## src/rtl/universal_shift_register.sv

```systemverilog
// Universal shift register: hold, parallel load, shift, rotate and up/down count,
// with a one-cycle carry pulse and a combinational zero flag.
module universal_shift_register #(
  parameter int WIDTH = 8
) (
  input  logic             clk,
  input  logic             rst,
  input  logic             en,
  input  logic [2:0]       mode,
  input  logic [WIDTH-1:0] D,
  input  logic             sin_r,
  input  logic             sin_l,
  output logic [WIDTH-1:0] Q,
  output logic             carry,
  output logic             zero
);

  generate
    if (WIDTH < 2 || WIDTH > 32) begin : g_bad_width
      $error("universal_shift_register: WIDTH must be in 2..32");
    end
  endgenerate

  localparam logic [2:0] MODE_HOLD = 3'b000;
  localparam logic [2:0] MODE_LOAD = 3'b001;
  localparam logic [2:0] MODE_SHL  = 3'b010;
  localparam logic [2:0] MODE_SHR  = 3'b011;
  localparam logic [2:0] MODE_ROL  = 3'b100;
  localparam logic [2:0] MODE_ROR  = 3'b101;
  localparam logic [2:0] MODE_UP   = 3'b110;
  localparam logic [2:0] MODE_DOWN = 3'b111;

  logic [WIDTH-1:0] q_next;
  logic             carry_next;

  always_comb begin
    q_next     = Q;
    carry_next = 1'b0;
    case (mode)
      MODE_HOLD: q_next = Q;
      MODE_LOAD: q_next = D;
      MODE_SHL: begin
        q_next     = {Q[WIDTH-2:0], sin_r};
        carry_next = Q[WIDTH-1];
      end
      MODE_SHR: begin
        q_next     = {sin_l, Q[WIDTH-1:1]};
        carry_next = Q[0];
      end
      MODE_ROL: begin
        q_next     = {Q[WIDTH-2:0], Q[WIDTH-1]};
        carry_next = Q[WIDTH-1];
      end
      MODE_ROR: begin
        q_next     = {Q[0], Q[WIDTH-1:1]};
        carry_next = Q[0];
      end
      MODE_UP: begin
        q_next     = Q + WIDTH'(1);
        carry_next = (Q == '1);
      end
      MODE_DOWN: begin
        q_next     = Q - WIDTH'(1);
        carry_next = (Q == '0);
      end
      default: begin
        q_next     = Q;
        carry_next = 1'b0;
      end
    endcase
  end

  // Register stage: reset wins over any operation; carry is a pulse, cleared when idle.
  always_ff @(posedge clk) begin
    if (rst) begin
      Q     <= '0;
      carry <= 1'b0;
    end else if (en) begin
      Q     <= q_next;
      carry <= carry_next;
    end else begin
      carry <= 1'b0;
    end
  end

  assign zero = (Q == '0);

endmodule

```

## config.mk

```make
export PLATFORM = asap7
export DESIGN_NAME = universal_shift_register
export DESIGN_NICKNAME = d
export VERILOG_FILES = /design/src/rtl/universal_shift_register.sv
export SDC_FILE = /design/constraint.sdc
export NUM_CORES = 1
export LEC_CHECK = 0
export BUFFER_PORTS_ARGS = -buffer_cell BUFx2_ASAP7_75t_R
export CORE_ASPECT_RATIO = 1.75
export CORE_MARGIN = 0.5
export CORE_UTILIZATION = 40
export CORNER = BC
export CTS_CLUSTER_SIZE = 10
export DETAILED_ROUTE_END_ITERATION = 10
export GPL_TIMING_DRIVEN = 0
export PLACE_DENSITY = 0.62
export SLEW_MARGIN = 20
export SYNTH_ARGS = -nofsm -noshare
export SYNTH_HDL_FRONTEND = slang
export SYNTH_SLANG_ARGS = --single-unit
```

## constraint.sdc

```tcl
# times in ps, capacitances in fF
create_clock -name clk -period 280 [get_ports clk]
set_input_delay 56 -clock clk [delete_from_list [all_inputs] [get_ports clk]]
set_output_delay 56 -clock clk [all_outputs]
set_load 2 [all_outputs]
```

==> summary.txt <==
===============================================================================
Status                                                             finished clean
CTS Hold Bufs                                                                 0
Remaining global-route overflow                                               0
Die width                                                              6.151 um
Final RePlAce weighted congestion                                        0.5038
Remaining max-slew budget at the tightest pin                            79.32%
Slew at the pin closest to its max-slew limit                          66.17 ps
Detailed placer's ending HPWL                                          341.6 um
Maximum number of pins on one net before global-route repair                 11
Min Tclk post-route                                                    230.2 ps
Fraction of registers with async set or reset after synthesis                0%
Clk slew on worst S/H paths                                               15 ps
Number of flip-flops and latches in the synthesized netlist                   9
Global-route wire length before repair                                   691 um
Max Buffers Root-to-Sink                                                      2
Number of buffers inserted to repair setup after CTS                          0
Reported max-cap violation count                                              0
Worst Clk Skew                                                         1.476 ps
Count of H-tree levels built during CTS                                       1
Height of the die                                                      10.01 um
Critical Path Sink Type                                                    flop
Ports                                                                        26
Clk root buf                                                       BUFx2_ASAP7_75t_R
Top_reg_cell synth                                                 DFFHQNx1_ASAP7_75t_R
Number of global-route vias before repair                                  1531
Starting DRC count in detailed routing                                       44
Clock network latency to the later pin of the worst-skew pair             29 ps
RSZ-0062 raised after global routing                                         no
Synth Area per Inst                                                  0.1191 um2
Yosys warning count                                                           1
Vias                                                                       1612
Category of the worst setup path launch point                         input pin
Total iterations of the first detailed-routing run                            3
Number of nets with antenna violations after routing                          0
Gate count after technology mapping                                         156
Power consumption                                                     0.2229 mW
Count of instances resized after the clock tree is built                      0
Worst IR Drop VDD                                                    0.003466 V
Layout Nets                                                                 201
Share of post-route cells with drive strength above 1                    47.54%
Sequential element share of the synthesized area                         14.13%
Std-Cell Core Area                                                    45.23 um2
Tot GR Track Use                                                         9.041%
Net count after synthesis                                                   173
Cell type of the slowest stage on the worst timing path            OR5x1_ASAP7_75t_R
Crit path largest cell delay                                              34 ps
Total inserted antenna cells                                                  0
Area of the mapped netlist                                            18.58 um2
Power density cells                                                 9920 mW/mm2
Sum of routed wire length over all layers                                433 um
Leakage                                                                13.84 nW
Die Outline Area                                                      61.60 um2
Final TNS setup                                                            0 ps
Worst path required time                                                 298 ps
Number of port buffers                                                       23
Highest net fanout along the worst path                                      10
Final period util                                                        82.22%
Synth unique cells                                                           46
Via count normalized by instance count                                    6.474
DRC violation count after routing                                             0
Slew Viols, Final                                                             0
Area growth from synthesis to layout                                     20.96%
Fmax                                                                   4344 MHz
Number of endpoints with negative hold slack in the final report              0
Cell Rows                                                                    33
Path type of the worst min-delay path                              input pin to flop
Total CTS buffers                                                             3
Sink count of the clock tree                                                  9
CTS tree                                                                  built
Cells along the critical path                                      BUFx2 > BUFx6f > AND2x6 > AND2x4 > FAx1 > INVx1 > OR5x1 > OA21x2 > AO21x1 > AOI221x1
Worst EP arrival                                                         249 ps
Routed wirelength normalized by instance count                         1.739 um
Number of endpoints failing setup at the final stage                          0
Category of the most critical setup path                           input pin to flop
Starting Density                                                         41.07%
===============================================================================
layer usage:
layer	up-vias	part of all wire (%)	wire [um]	GRT usage, %
M1	621	-	-	-
M2	892	35	150	19.34
M3	84	57	247	20.55
M4	15	5.3	23	0.5054
M5	0	2.5	11	2.539
M6	0	0	0	0
M7	-	0	0	0
where the power goes:
group	internal (mW)	switching, mW	total (mW)	leakage, nW
clock network	0.0189	0.0183	0.0372	0.174
logic	0.0628	0.0629	0.126	12.2
registers	0.0551	0.00484	0.0599	1.45
total	0.137	0.0861	0.223	13.8
worst max-delay path: cells and delay by family:
kind                     cells  cell delay (ps)
AND/OR/NAND/NOR              3               72
adder cells (fa/ha/maj)      1               22
buffers and inverters        3               55
AO/OA/AOI/OAI                3               42
Yosys cell counts, types with 2 or more instances:
| master | number | share of area (%) |
|---|---|---|
| OR4x1_ASAP7_75t_R | 4 | 2.2 |
| AOI221x1_ASAP7_75t_R | 3 | 3.3 |
| BUFx2_ASAP7_75t_R | 4 | 1.6 |
| OR3x1_ASAP7_75t_R | 2 | 0.94 |
| BUFx6f_ASAP7_75t_R | 4 | 3.1 |
| AND4x1_ASAP7_75t_R | 9 | 4.9 |
| AND2x2_ASAP7_75t_R | 4 | 1.9 |
| OA21x2_ASAP7_75t_R | 10 | 5.5 |
| INVx1_ASAP7_75t_R | 20 | 4.7 |
| AO32x1_ASAP7_75t_R | 3 | 1.9 |
| OR5x1_ASAP7_75t_R | 2 | 1.3 |
| DFFHQNx1_ASAP7_75t_R | 9 | 14 |
| AOI21x1_ASAP7_75t_R | 3 | 1.9 |
| BUFx8_ASAP7_75t_R | 4 | 3.8 |
| NAND2x1_ASAP7_75t_R | 4 | 1.9 |
| AO221x1_ASAP7_75t_R | 2 | 1.6 |
| XNOR2x2_ASAP7_75t_R | 2 | 1.7 |
| NOR2x1_ASAP7_75t_R | 6 | 2.8 |
| BUFx4f_ASAP7_75t_R | 2 | 1.3 |
| AOI22x1_ASAP7_75t_R | 3 | 2.4 |
| OAI21x1_ASAP7_75t_R | 5 | 3.1 |
| OR3x4_ASAP7_75t_R | 3 | 2.1 |
| AOI211x1_ASAP7_75t_R | 3 | 2.8 |
| AND3x1_ASAP7_75t_R | 5 | 2.4 |
| AO21x1_ASAP7_75t_R | 10 | 4.7 |
| OA211x2_ASAP7_75t_R | 6 | 3.8 |
| OR2x2_ASAP7_75t_R | 2 | 0.94 |
| OR3x2_ASAP7_75t_R | 4 | 2.2 |
path summary, 6_finish.rpt:
check             startpoint    to  slack [ps]  cells after the start
setup reg to reg        Q[1]  Q[4]          74                      6
hold reg to reg         Q[4]  Q[4]          56                      2
hold / removal           rst  Q[2]          55                      3
setup / recovery     mode[1]  Q[4]          50                     10
registers in the layout (all words and copies together) (netlist names):
name,cells
carry,1
Q,8
stage by stage:
| step | hold WS, ps | instances | area (um2) | setup WS, ps | utilization, % |
|---|---|---|---|---|---|
| after floorplan | 53.35 | 156 | 18.57 | 47.26 | - |
| after global placement | 55.54 | 245 | 22.18 | 19.36 | 49.03 |
| after detailed placement | 55.91 | 245 | 22.18 | 19.16 | 49.03 |
| after CTS | 54.05 | 249 | 22.47 | 51.38 | 49.68 |
| after global routing | 54.87 | 249 | 22.47 | 44.26 | 49.68 |
| final | 54.89 | 249 | 22.47 | 49.79 | 49.68 |
placed cells by master (no fill, tap or decap), drive strengths merged, types with 3 or more instances in the layout:
| cell type | netlist | final |
|---|---|---|
| AO21 | 10 | 10 |
| AOI211 | 3 | 3 |
| AOI21 | 3 | 3 |
| OA21 | 10 | 10 |
| NAND2 | 5 | 5 |
| AOI221 | 3 | 3 |
| NOR2 | 6 | 6 |
| OA211 | 6 | 6 |
| DFFHQN | 9 | 9 |
| AND4 | 10 | 10 |
| AND3 | 5 | 5 |
| OR3 | 9 | 9 |
| BUF | 15 | 42 |
| XNOR2 | 3 | 3 |
| INV | 21 | 21 |
| AND2 | 6 | 6 |
| OR2 | 4 | 4 |
| AO32 | 3 | 3 |
| OR4 | 5 | 5 |
| AOI22 | 3 | 3 |
| OAI21 | 5 | 5 |
area by class of cell:
type	count	area, um2
well taps	66	1.925
repair buffers	23	1.677
clock buffers	4	0.2916
flip-flops and latches	9	2.624
plain buffers	15	1.895
inverters	21	0.9623
fillers	263	22.76
multi-input cells	111	13.09
cell families after synthesis:
kind of cell / Yosys count / synth area share, %
AOI/OAI and AO/OA: 54 / 36.97
and+or+nand+nor: 52 / 28.89
buffers and inverters: 36 / 15.38
DFF: 9 / 14.13
xor gates and xnor gates: 4 / 3.532
adders and majority gates: 1 / 1.099
Power figures use the tool's default switching activity.
